===== src/rtl/gp_engine_pkg.sv =====
// Shared definitions for the command sequencer: entry field layout,
// command type and error encodings, and the sequencer state enum.
// No logic; imported by gp_cmd_sequencer.
package gp_engine_pkg;

  // Command entry layout (64-bit): {addr[31:2], data[31:0], type[1:0]}
  localparam int ENT_ADDR_MSB = 63;
  localparam int ENT_ADDR_LSB = 34;
  localparam int ENT_DATA_MSB = 33;
  localparam int ENT_DATA_LSB = 2;
  localparam int ENT_TYPE_MSB = 1;
  localparam int ENT_TYPE_LSB = 0;

  // Command types; 2'b10 and 2'b11 are illegal
  localparam logic [1:0] CMD_WRITE = 2'b00;
  localparam logic [1:0] CMD_RWM   = 2'b01;

  // err_code values
  localparam logic [1:0] ERR_NONE      = 2'b00;
  localparam logic [1:0] ERR_ILLEGAL   = 2'b01;
  localparam logic [1:0] ERR_TIMEOUT   = 2'b10;
  localparam logic [1:0] ERR_MALFORMED = 2'b11;

  typedef enum logic [3:0] {
    S_IDLE,
    S_FETCH,
    S_WAIT_CMD,
    S_DECODE,
    S_WR_REQ,
    S_RD_REQ,
    S_RD_WAIT,
    S_FETCH_VAL,
    S_WAIT_VAL,
    S_MOD_WR,
    S_DONE,
    S_ERR
  } state_t;

endpackage


===== src/rtl/gp_cmd_sequencer.sv =====
// Purpose: walks a command buffer from entry 0, issuing bus WRITEs and read-modify-writes until an all-zero end marker.
// Latency: fetch returns the cycle after cmd_rd_en; each command takes >= 4 cycles (fetch, wait, decode, bus phase).
// Backpressure: bus requests hold valid/addr/data until mst_i_ready; every wait phase is bounded by TIMEOUT_CYC.
//
// Ports:
//   clk, rst                  clock, synchronous active-high reset
//   start, abort              program control pulses
//   busy, done, err, err_code status (done is a one-cycle pulse, err/err_code sticky until next start)
//   exec_cnt                  completed commands, saturating at 255
//   cmd_rd_en/cmd_addr        command buffer fetch request and entry index
//   cmd_rd_valid/cmd_out      fetched entry
//   mst_o_*/mst_i_*           bus master request and response
module gp_cmd_sequencer
  import gp_engine_pkg::*;
#(
  parameter int CMD_WIDTH   = 64,
  parameter int CMD_DEPTH   = 128,
  parameter int ADDR_WIDTH  = 32,
  parameter int DATA_WIDTH  = 32,
  parameter int TIMEOUT_CYC = 256
) (
  input  logic                  clk,
  input  logic                  rst,
  input  logic                  start,
  input  logic                  abort,
  output logic                  busy,
  output logic                  done,
  output logic                  err,
  output logic [1:0]            err_code,
  output logic [7:0]            exec_cnt,
  output logic                  cmd_rd_en,
  output logic [ADDR_WIDTH-1:0] cmd_addr,
  input  logic                  cmd_rd_valid,
  input  logic [CMD_WIDTH-1:0]  cmd_out,
  output logic                  mst_o_valid,
  output logic [ADDR_WIDTH-1:0] mst_o_addr,
  output logic [DATA_WIDTH-1:0] mst_o_wr_data,
  output logic                  mst_o_rd0_wr1,
  input  logic                  mst_i_ready,
  input  logic [DATA_WIDTH-1:0] mst_i_rd_data,
  input  logic                  mst_i_rd_valid
);

  localparam int TW = $clog2(TIMEOUT_CYC + 1);
  localparam logic [TW-1:0]         TMO_LAST = TW'(TIMEOUT_CYC - 1);
  localparam logic [ADDR_WIDTH-1:0] DEPTH    = ADDR_WIDTH'(CMD_DEPTH);
  localparam logic [ADDR_WIDTH-1:0] ONE      = ADDR_WIDTH'(1);
  localparam logic [ADDR_WIDTH-1:0] TWO      = ADDR_WIDTH'(2);

  state_t                state, state_nxt;
  logic [ADDR_WIDTH-1:0] idx, idx_nxt;
  logic [CMD_WIDTH-1:0]  cmd_reg, cmd_nxt;
  logic [DATA_WIDTH-1:0] rd_reg, rd_nxt;
  logic [DATA_WIDTH-1:0] val_reg, val_nxt;
  logic [7:0]            cnt_nxt;
  logic                  err_nxt;
  logic [1:0]            code_nxt;
  logic [TW-1:0]         tmo_cnt;
  logic                  tmo_hit;
  logic                  in_wait;

  logic [ADDR_WIDTH-1:0] ent_addr;
  logic [DATA_WIDTH-1:0] ent_data;
  logic [1:0]            ent_type;
  logic [DATA_WIDTH-1:0] merged;
  logic [7:0]            cnt_inc;

  // The RWM entry stays in cmd_reg while the value entry is fetched, so its
  // address and mask remain available for the final write.
  assign ent_addr = ADDR_WIDTH'({cmd_reg[ENT_ADDR_MSB:ENT_ADDR_LSB], 2'b00});
  assign ent_data = DATA_WIDTH'(cmd_reg[ENT_DATA_MSB:ENT_DATA_LSB]);
  assign ent_type = cmd_reg[ENT_TYPE_MSB:ENT_TYPE_LSB];
  assign merged   = (rd_reg & ~ent_data) | (val_reg & ent_data);
  assign cnt_inc  = (exec_cnt == 8'hFF) ? exec_cnt : exec_cnt + 8'd1;

  assign in_wait = state inside {S_WAIT_CMD, S_WAIT_VAL, S_WR_REQ,
                                 S_RD_REQ, S_RD_WAIT, S_MOD_WR};
  assign tmo_hit = (tmo_cnt == TMO_LAST);

  always_comb begin
    state_nxt = state;
    idx_nxt   = idx;
    cmd_nxt   = cmd_reg;
    rd_nxt    = rd_reg;
    val_nxt   = val_reg;
    cnt_nxt   = exec_cnt;
    err_nxt   = err;
    code_nxt  = err_code;

    // Abort wins over start and over a command completing in the same cycle,
    // so nothing else is committed on that edge.
    if (abort && state != S_IDLE) begin
      state_nxt = S_IDLE;
    end else begin
      case (state)
        S_IDLE: begin
          if (start && !abort) begin
            idx_nxt   = '0;
            cnt_nxt   = '0;
            err_nxt   = 1'b0;
            code_nxt  = ERR_NONE;
            state_nxt = S_FETCH;
          end
        end
        S_FETCH: state_nxt = S_WAIT_CMD;
        S_WAIT_CMD: begin
          if (cmd_rd_valid) begin
            cmd_nxt   = cmd_out;
            state_nxt = S_DECODE;
          end else if (tmo_hit) begin
            state_nxt = S_ERR;
            code_nxt  = ERR_TIMEOUT;
          end
        end
        S_DECODE: begin
          if (cmd_reg == '0) begin
            state_nxt = S_DONE;
          end else if (ent_type == CMD_WRITE) begin
            state_nxt = S_WR_REQ;
          end else if (ent_type == CMD_RWM) begin
            // The last entry has no room for the value entry that must follow.
            if (idx == DEPTH - ONE) begin
              state_nxt = S_ERR;
              code_nxt  = ERR_MALFORMED;
            end else begin
              state_nxt = S_RD_REQ;
            end
          end else begin
            state_nxt = S_ERR;
            code_nxt  = ERR_ILLEGAL;
          end
        end
        S_WR_REQ: begin
          if (mst_i_ready) begin
            idx_nxt   = idx + ONE;
            cnt_nxt   = cnt_inc;
            state_nxt = (idx + ONE >= DEPTH) ? S_DONE : S_FETCH;
          end else if (tmo_hit) begin
            state_nxt = S_ERR;
            code_nxt  = ERR_TIMEOUT;
          end
        end
        S_RD_REQ: begin
          if (mst_i_ready) begin
            state_nxt = S_RD_WAIT;
          end else if (tmo_hit) begin
            state_nxt = S_ERR;
            code_nxt  = ERR_TIMEOUT;
          end
        end
        S_RD_WAIT: begin
          if (mst_i_rd_valid) begin
            rd_nxt    = mst_i_rd_data;
            state_nxt = S_FETCH_VAL;
          end else if (tmo_hit) begin
            state_nxt = S_ERR;
            code_nxt  = ERR_TIMEOUT;
          end
        end
        S_FETCH_VAL: state_nxt = S_WAIT_VAL;
        S_WAIT_VAL: begin
          if (cmd_rd_valid) begin
            if (cmd_out[ENT_TYPE_MSB:ENT_TYPE_LSB] == CMD_WRITE) begin
              val_nxt   = DATA_WIDTH'(cmd_out[ENT_DATA_MSB:ENT_DATA_LSB]);
              state_nxt = S_MOD_WR;
            end else begin
              state_nxt = S_ERR;
              code_nxt  = ERR_MALFORMED;
            end
          end else if (tmo_hit) begin
            state_nxt = S_ERR;
            code_nxt  = ERR_TIMEOUT;
          end
        end
        S_MOD_WR: begin
          if (mst_i_ready) begin
            idx_nxt   = idx + TWO;
            cnt_nxt   = cnt_inc;
            state_nxt = (idx + TWO >= DEPTH) ? S_DONE : S_FETCH;
          end else if (tmo_hit) begin
            state_nxt = S_ERR;
            code_nxt  = ERR_TIMEOUT;
          end
        end
        S_DONE:  state_nxt = S_IDLE;
        S_ERR:   state_nxt = S_IDLE;
        default: state_nxt = S_IDLE;
      endcase
    end

    if (state_nxt == S_ERR) err_nxt = 1'b1;
  end

  always_ff @(posedge clk) begin
    if (rst) begin
      state    <= S_IDLE;
      idx      <= '0;
      cmd_reg  <= '0;
      rd_reg   <= '0;
      val_reg  <= '0;
      exec_cnt <= '0;
      err      <= 1'b0;
      err_code <= ERR_NONE;
      tmo_cnt  <= '0;
    end else begin
      state    <= state_nxt;
      idx      <= idx_nxt;
      cmd_reg  <= cmd_nxt;
      rd_reg   <= rd_nxt;
      val_reg  <= val_nxt;
      exec_cnt <= cnt_nxt;
      err      <= err_nxt;
      err_code <= code_nxt;
      // Restart on every state change so each phase gets its own budget.
      if (state_nxt != state)
        tmo_cnt <= '0;
      else if (in_wait && !tmo_hit)
        tmo_cnt <= tmo_cnt + 1'b1;
    end
  end

  // Outputs decode directly from registered state, so abort or reset drops
  // every request on the following cycle.
  assign busy          = (state != S_IDLE);
  assign done          = (state == S_DONE);
  assign cmd_rd_en     = (state == S_FETCH) || (state == S_FETCH_VAL);
  assign cmd_addr      = (state == S_FETCH_VAL) ? idx + ONE : idx;
  assign mst_o_valid   = (state == S_WR_REQ) || (state == S_RD_REQ) || (state == S_MOD_WR);
  assign mst_o_rd0_wr1 = (state == S_WR_REQ) || (state == S_MOD_WR);
  assign mst_o_addr    = mst_o_valid ? ent_addr : '0;
  assign mst_o_wr_data = (state == S_WR_REQ) ? ent_data :
                         (state == S_MOD_WR) ? merged   : '0;

endmodule


===== config.mk =====
export PLATFORM = ihp-sg13g2
export DESIGN_NAME = gp_cmd_sequencer
export DESIGN_NICKNAME = d
export VERILOG_FILES = /design/src/rtl/gp_engine_pkg.sv /design/src/rtl/gp_cmd_sequencer.sv
export SDC_FILE = /design/constraint.sdc
export NUM_CORES = 1
export LEC_CHECK = 0
export ABC_AREA = 1
export BUFFER_PORTS_ARGS = -buffer_cell sg13g2_buf_2
export CORE_UTILIZATION = 30
export DETAILED_ROUTE_END_ITERATION = 10
export PLACE_DENSITY_LB_ADDON = 0.1
export SYNTH_ARGS = -nofsm -noshare
export SYNTH_HDL_FRONTEND = slang
export SYNTH_SLANG_ARGS = --single-unit

===== constraint.sdc =====
create_clock -name clk -period 1.7 [get_ports clk]
set_input_delay 0.17 -clock clk [delete_from_list [all_inputs] [get_ports clk]]
set_output_delay 0.17 -clock clk [all_outputs]
set_load 0.005 [all_outputs]

==> results.ini, run 1 <==
[power]
netSwitchingFraction_pct = 20.5
p_seq_share_pct = 50.3
p_switching_mw = 2.51
pwr-share-comb_pct = 14.9
clkPwrFrac_pct = 34.8
power.density_nw_per_um2 = 378
p_leak_nw = 2460
vdd_drop_max_v = 0.00982
p_int_mw = 9.74

[timing]
hold_viol_final = 0
setup_viol = 42
rsz0062_at_grt = yes
min_period_ps = 2210
slew_headroom_pct = 87.5
tightest_slew_ps = 312
fanout_violations = 1
period_share_pct = 130
skew_ps = 9.59
report.final.slew_viol_count = 0
hold_ws_ps = 38.4
max_freq_mhz = 452
setup_slack_ps = -511

[logic_synthesis]
synth_compound_area_share_pct = 21.4
ys_types = 34
synth_seq_cells = 184
synth_area_sq_um = 21000
synthMuxAreaShare_pct = 0.173
synth_comb_area_leader = simple AND/OR/NAND/NOR gates
yosys.area_share.simple_pct = 22.3
synth-seq-area-share_pct = 43.0
yosys.area_share.xor_xnor_pct = 2.21
synth_cells = 1591
yosysWarnings = 1
syn_area_per_cell_sq_um = 13.2

[detailed_routing]
remaining_drc_errors = 0
routedWlPerCell_um = 24.3
vias_per_cell = 5.22
first_pass_iters = 4
drt-total-wl_um = 63500
drtIter0Drc = 683
route.vias.total = 13657
ant_nets = 0

[setup_path]
worstSetupPathType = reg2reg
end_kind = register
critPathLaunchType = register
crit_path_top_delay_cell = dfrbpq_2
cpLargestDelayFamily = simple AND/OR/NAND/NOR gates
cp.arrival_ps = 2470
slowest_delay_ps = 200
cpMostUsedCell = nand2_2
crit_fanout = 8
path_cells = buf_2 -> nand2_2 -> nor2_2 -> nand2_2 -> buf_2 -> nor2_2 -> nand2_2 -> buf_2 -> xnor2_1 -> nand2_1 -> nor3_2 -> nand2_2 -> nor2_2 -> nand3_1 -> nand2_2 -> nand3_1 -> buf_1 -> nand2_1 -> nand2_1 -> nand3_1 -> buf_8 -> nor3_2
path_buf_inv = 5
required_ps = 1960

[floorplanning]
die_area_sq_um = 89700
ios = 215
die_y_um = 299
dieWidth_um = 299
core_area_sq_um = 68900
n_tap_cell = 0
start_util_pct = 30.5
row_count = 69

[clock_network]
clock-sinks = 184
cts_tree = built
cts_buffers = 49
clk_latency_ps = 390
root_buffer = buf_8
cts.path.max_buffers = 3
path_clk_slew_ps = 30
cts_max_level = 5

[worst_hold_path]
min_path_type = in2reg

[placed_design]
place_inst = 2346
pre_cts_slack_ps = -682
dp_hpwl_um = 49900
placed_area_sq_um = 27000
portBuffers = 212
gp_congestion = 0.539

[global_routing]
grt_first_pass_wirelength_um = 94500
antenna_found_initial = 0
grt.total_usage_pct = 9.13
grt_overflow = 0
grt_pass1_vias = 14114
grt_max_degree = 17

[cells_and_area]
area_growth_syn_to_layout_pct = 54.5
n_antenna_cell = 0
nNetsFinal = 2714
final_area_sq_um = 32400
largest_reg_flops = 64
num-fill-cells = 4356
drive_gt1_share_pct = 24.3
final_util_pct = 47.1
fin_cells = 2618

[outcome]
outcome = finished, violations left
violations = max-fanout violations, negative setup slack

[job]
drv_cap = 0

-- cell usage in the layout (no fill, tap or decap), drive strengths merged --
cell type	netlist	final
buf	111	851
inv	229	237
nand2	234	234
o21ai	208	208
a21oi	204	204
tiehi	1	184
dfrbpq	184	184
nor2	159	159
dlygate4sd3	0	95
nand3	63	63
a22oi	47	47
nor3	38	38
xnor2	30	30
nand4	24	24
nor2b	16	16
a221oi	15	15
nand2b	9	9
nor4	9	9
mux2	2	2
xor2	2	2
and2	2	2
a21o	2	2
tielo	1	2
or2	1	1
-- through the flow --
step           setup TNS (ps)  total power [mW]
2_1_floorplan           -1370              6.99
3_3_place_gp           -10040              7.71
3_5_place_dp            -8920              7.70
4_1_cts                -10140              12.3
5_1_grt                -18990              12.8
6_report               -10610              12.3
-- path summary, 6_finish.rpt --
| kind | startpoint | end | slack (ps) | cells after the start |
|---|---|---|---|---|
| worst max-delay path | idx[2] | tmo_cnt[7] | -510 | 22 |
| worst min register to register | rd_reg[18] | rd_reg[18] | 280 | 2 |
| worst max register to register | idx[2] | tmo_cnt[7] | -510 | 22 |
| worst min-delay path | cmd_out[0] | cmd_reg[0] | 40 | 3 |
-- power by group through the flow --
| stage | Sequential (mW) | Combinational, mW | Clock, mW |
|---|---|---|---|
| floorplan | 6.17 | 0.813 | 0 |
| global placement | 6.20 | 1.50 | 0 |
| detailed placement | 6.20 | 1.50 | 0 |
| CTS | 6.16 | 1.76 | 4.36 |
| global route | 6.17 | 2.02 | 4.57 |
| finish | 6.16 | 1.83 | 4.27 |
-- layout make-up --
cell class                      count  area (sq um)  area share, %
Tie cell                          186          1350           4.16
Clock buffer                       50          1510           4.66
Sequential cell                   184          9050           27.9
Timing Repair Buffer              896          9020           27.8
Inverter                          229          1310           4.04
Multi-Input combinational cell   1065         10100           31.3
Clock inverter                      8          43.5          0.134
-- per-layer routing --
metal	global-route usage, %	wire [um]	up-vias
Metal5	0	0	-
Metal4	0.409	2180	0
Metal3	14.9	28300	277
Metal2	21.9	33000	6122
Metal1	-	-	7258
-- worst min-delay path, stage by stage --
cell and delay [ps]:
buf_2 80, o21ai_1 100, a21oi_1 40
-- cells in the mapped netlist (all sizes together) --
library cell | instances | area, sq um
a21o | 2 | 25.4
a21oi | 204 | 1860
a221oi | 15 | 218
a22oi | 47 | 510
and2 | 2 | 18.1
buf | 111 | 1010
dfrbpq | 184 | 9010
inv | 229 | 1270
mux2 | 2 | 36.3
nand2 | 234 | 1820
nand2b | 9 | 81.6
nand3 | 63 | 572
nand4 | 24 | 261
nor2 | 159 | 1230
nor2b | 16 | 156
nor3 | 38 | 425
nor4 | 9 | 98.0
o21ai | 208 | 1890
or2 | 1 | 10.9
tiehi | 1 | 7.26
tielo | 1 | 7.26
xnor2 | 30 | 435
xor2 | 2 | 29.0
-- cell families after synthesis --
kind of cell,count (synthesis)
simple gates,555
compound gates,476
buf+inv,340
flops,184
xor+xnor,32
mux,2
other cells,2
-- what timing repair did --
item,in CTS,in global routing
hold buffers,95,0
hold endpoints to repair,126,0
endpoints found under the setup margin,126,141
pin swaps,82,82
cloned,0,0
setup buffers,136,63
gates resized for setup,164,143
(Power assumes the default switching activity.)
==> run 2, diff against run 1 <==
--- a/config.mk
+++ b/config.mk
@@ -7,7 +7,7 @@
 export LEC_CHECK = 0
 export ABC_AREA = 1
 export BUFFER_PORTS_ARGS = -buffer_cell sg13g2_buf_2
-export CORE_UTILIZATION = 30
+export CORE_UTILIZATION = 52
 export DETAILED_ROUTE_END_ITERATION = 10
 export PLACE_DENSITY_LB_ADDON = 0.1
 export SYNTH_ARGS = -nofsm -noshare
==> run 2 against run 1 <==
  * The run still ends with max-fanout violations, negative setup slack unresolved
  * Maximum frequency shrank 0.45%
  * Clock-buffer cell count shrank 1
  * Setup slack lost 10 ps
  * Clock power is essentially flat
  * Non-clock buffer count shrank 71
  * Via count grew 6.0%
  * Cell area shrank 3.5%
  * Critical path depth shrank 3
  * Combinational power shrank 5%
  * Critical path type unchanged
==> results.ini, run 2 (same netlist as run 1, synthesis figures left out) <==
[floorplanning]
n_tap_cell = 0
core_area_sq_um = 39300
die_y_um = 236
start_util_pct = 53.3
ios = 215
die_area_sq_um = 55600
dieWidth_um = 236
row_count = 52

[job]
drv_cap = 0

[power]
p_leak_nw = 735
power.density_nw_per_um2 = 389
power_mw = 12.2
p_seq_share_pct = 50.6
p_int_mw = 9.66
vdd_drop_max_v = 0.0220
pwr-share-comb_pct = 14.3
clkPwrFrac_pct = 35.1
netSwitchingFraction_pct = 20.6
p_switching_mw = 2.51

[detailed_routing]
drt-total-wl_um = 60900
route.vias.total = 14474
routedWlPerCell_um = 23.9
ant_nets = 0
remaining_drc_errors = 0
wl_metal3_um = 24000
vias_per_cell = 5.68
drtIter0Drc = 1245
first_pass_iters = 5
wl_metal2_um = 31200
wl_metal4_um = 5520

[cells_and_area]
layout_commonest_cell = buf_1
final_area_sq_um = 31300
layout_common_cells = buf_1, buf_2, inv_1
area_growth_syn_to_layout_pct = 49.0
n_antenna_cell = 0
nNetsFinal = 2643
largest_reg_flops = 64
final_util_pct = 79.5
drive_gt1_share_pct = 22.9

[timing]
hold_viol_final = 0
slew_headroom_pct = 90.0
setup_slack_ps = -522
rsz0062_at_grt = yes
min_period_ps = 2220
tightest_slew_ps = 251
fanout_violations = 1
finalSetupTns_ps = -9660
max_freq_mhz = 450
report.final.slew_viol_count = 0
setup_viol = 58
skew_ps = 12.2
period_share_pct = 131

[setup_path]
r2r_start = idx[5]
regToRegSetupSlack_ps = -520
worstSetupPathType = reg2reg
reg2reg_depth = 19
crit_path_top_delay_cell = dfrbpq_1
path_buf_inv = 5
path_cells = nand2_2 -> inv_1 -> nand3_1 -> buf_4 -> nor2_2 -> xnor2_1 -> buf_1 -> a21oi_2 -> buf_1 -> nor3_2 -> nand2_1 -> nor2b_1 -> nand3_1 -> nand3_1 -> nand3_1 -> nand2_2 -> nand2_2 -> buf_8 -> nor3_2
cp.arrival_ps = 2460
end_kind = register
critPathLaunchType = register
slowest_delay_ps = 200
required_ps = 1940
crit_fanout = 6
cpMostUsedCell = nand3_1
cpLargestDelayFamily = simple AND/OR/NAND/NOR gates
worstReg2RegEnd = tmo_cnt[0]

[clock_network]
cts.path.max_buffers = 3
cts_max_level = 5
cts_buffers = 49
path_clk_slew_ps = 30
root_buffer = buf_8
cts_tree = built
clock-sinks = 184
clk_latency_ps = 380

[global_routing]
grt.total_usage_pct = 13.6
antenna_found_initial = 0
grt_max_degree = 17
grt_first_pass_wirelength_um = 89600
grt_overflow = 0
grt_pass1_vias = 13637

[placed_design]
pre_cts_slack_ps = -479
portBuffers = 212
placed_area_sq_um = 26600
gp_congestion = 0.578
dp_hpwl_um = 44500

[worst_hold_path]
min_delay_path_depth = 3
min_from = cmd_out[7]
min_to = val_reg[5]
min_path_type = in2reg

[outcome]
violations = max-fanout violations, negative setup slack
outcome = finished, violations left

==> run 2: per-layer routing <==
layer | GRT usage [%] | up-vias | part of all wire (%)
Metal5 | 0 | - | 0.23
Metal4 | 1.11 | 20 | 9.1
Metal3 | 19.9 | 801 | 39
Metal2 | 35.0 | 6546 | 51
Metal1 | - | 7107 | -
==> run 2: area by class of cell <==
class,instances,area (sq um)
Timing Repair Buffer,825,7980
Fill cell,1703,8070
Clock inverter,8,43.5
Inverter,229,1320
Multi-Input combinational cell,1065,10000
Clock buffer,49,1500
Sequential cell,184,9040
Tie cell,186,1350
==> run 2: stage by stage <==
step | instances | hold slack, ps
6_report | 2546 | 19.6
2_1_floorplan | 1775 | 266
4_1_cts | 2524 | 0.254
3_3_place_gp | 2320 | 275
3_5_place_dp | 2320 | 279
5_1_grt | 2546 | 0.809
==> run 2: worst max-delay path by stage <==
stage / to / start / depth (start not counted) / slack, ps
6_report: tmo_cnt[0] / idx[5] / 19 / -520
5_1_grt: idx[7] / idx[5] / 24 / -670
4_1_cts: tmo_cnt[0] / idx[2] / 19 / -390
3_5_place_dp: tmo_cnt[5] / idx[1] / 17 / -480
3_3_place_gp: tmo_cnt[5] / idx[2] / 17 / -390
2_1_floorplan: tmo_cnt[0] / idx[7] / 18 / -150
==> run 2: tightest hold or removal path, delay by kind of cell <==
family	cells	cell delay (ps)
AOI/OAI and AO/OA	2	120
buffers and inverters	1	70
==> run 2: what timing repair did <==
action | 4_1_cts | 5_1_grt
hold buffers | 67 | 6
endpoints found under the setup margin | 130 | 181
gates resized for setup | 128 | 134
setup buffers | 87 | 51
endpoints found under the hold margin | 78 | 6
pin swaps | 43 | 71
==> run 2: power by group through the flow <==
stage	combinational (mW)	clock [mW]	sequential [mW]
after global placement	1.37	0	6.20
after CTS	1.60	4.29	6.15
final	1.74	4.27	6.16
after floorplan	0.813	0	6.17
after detailed placement	1.39	0	6.20
after global routing	1.91	4.47	6.17
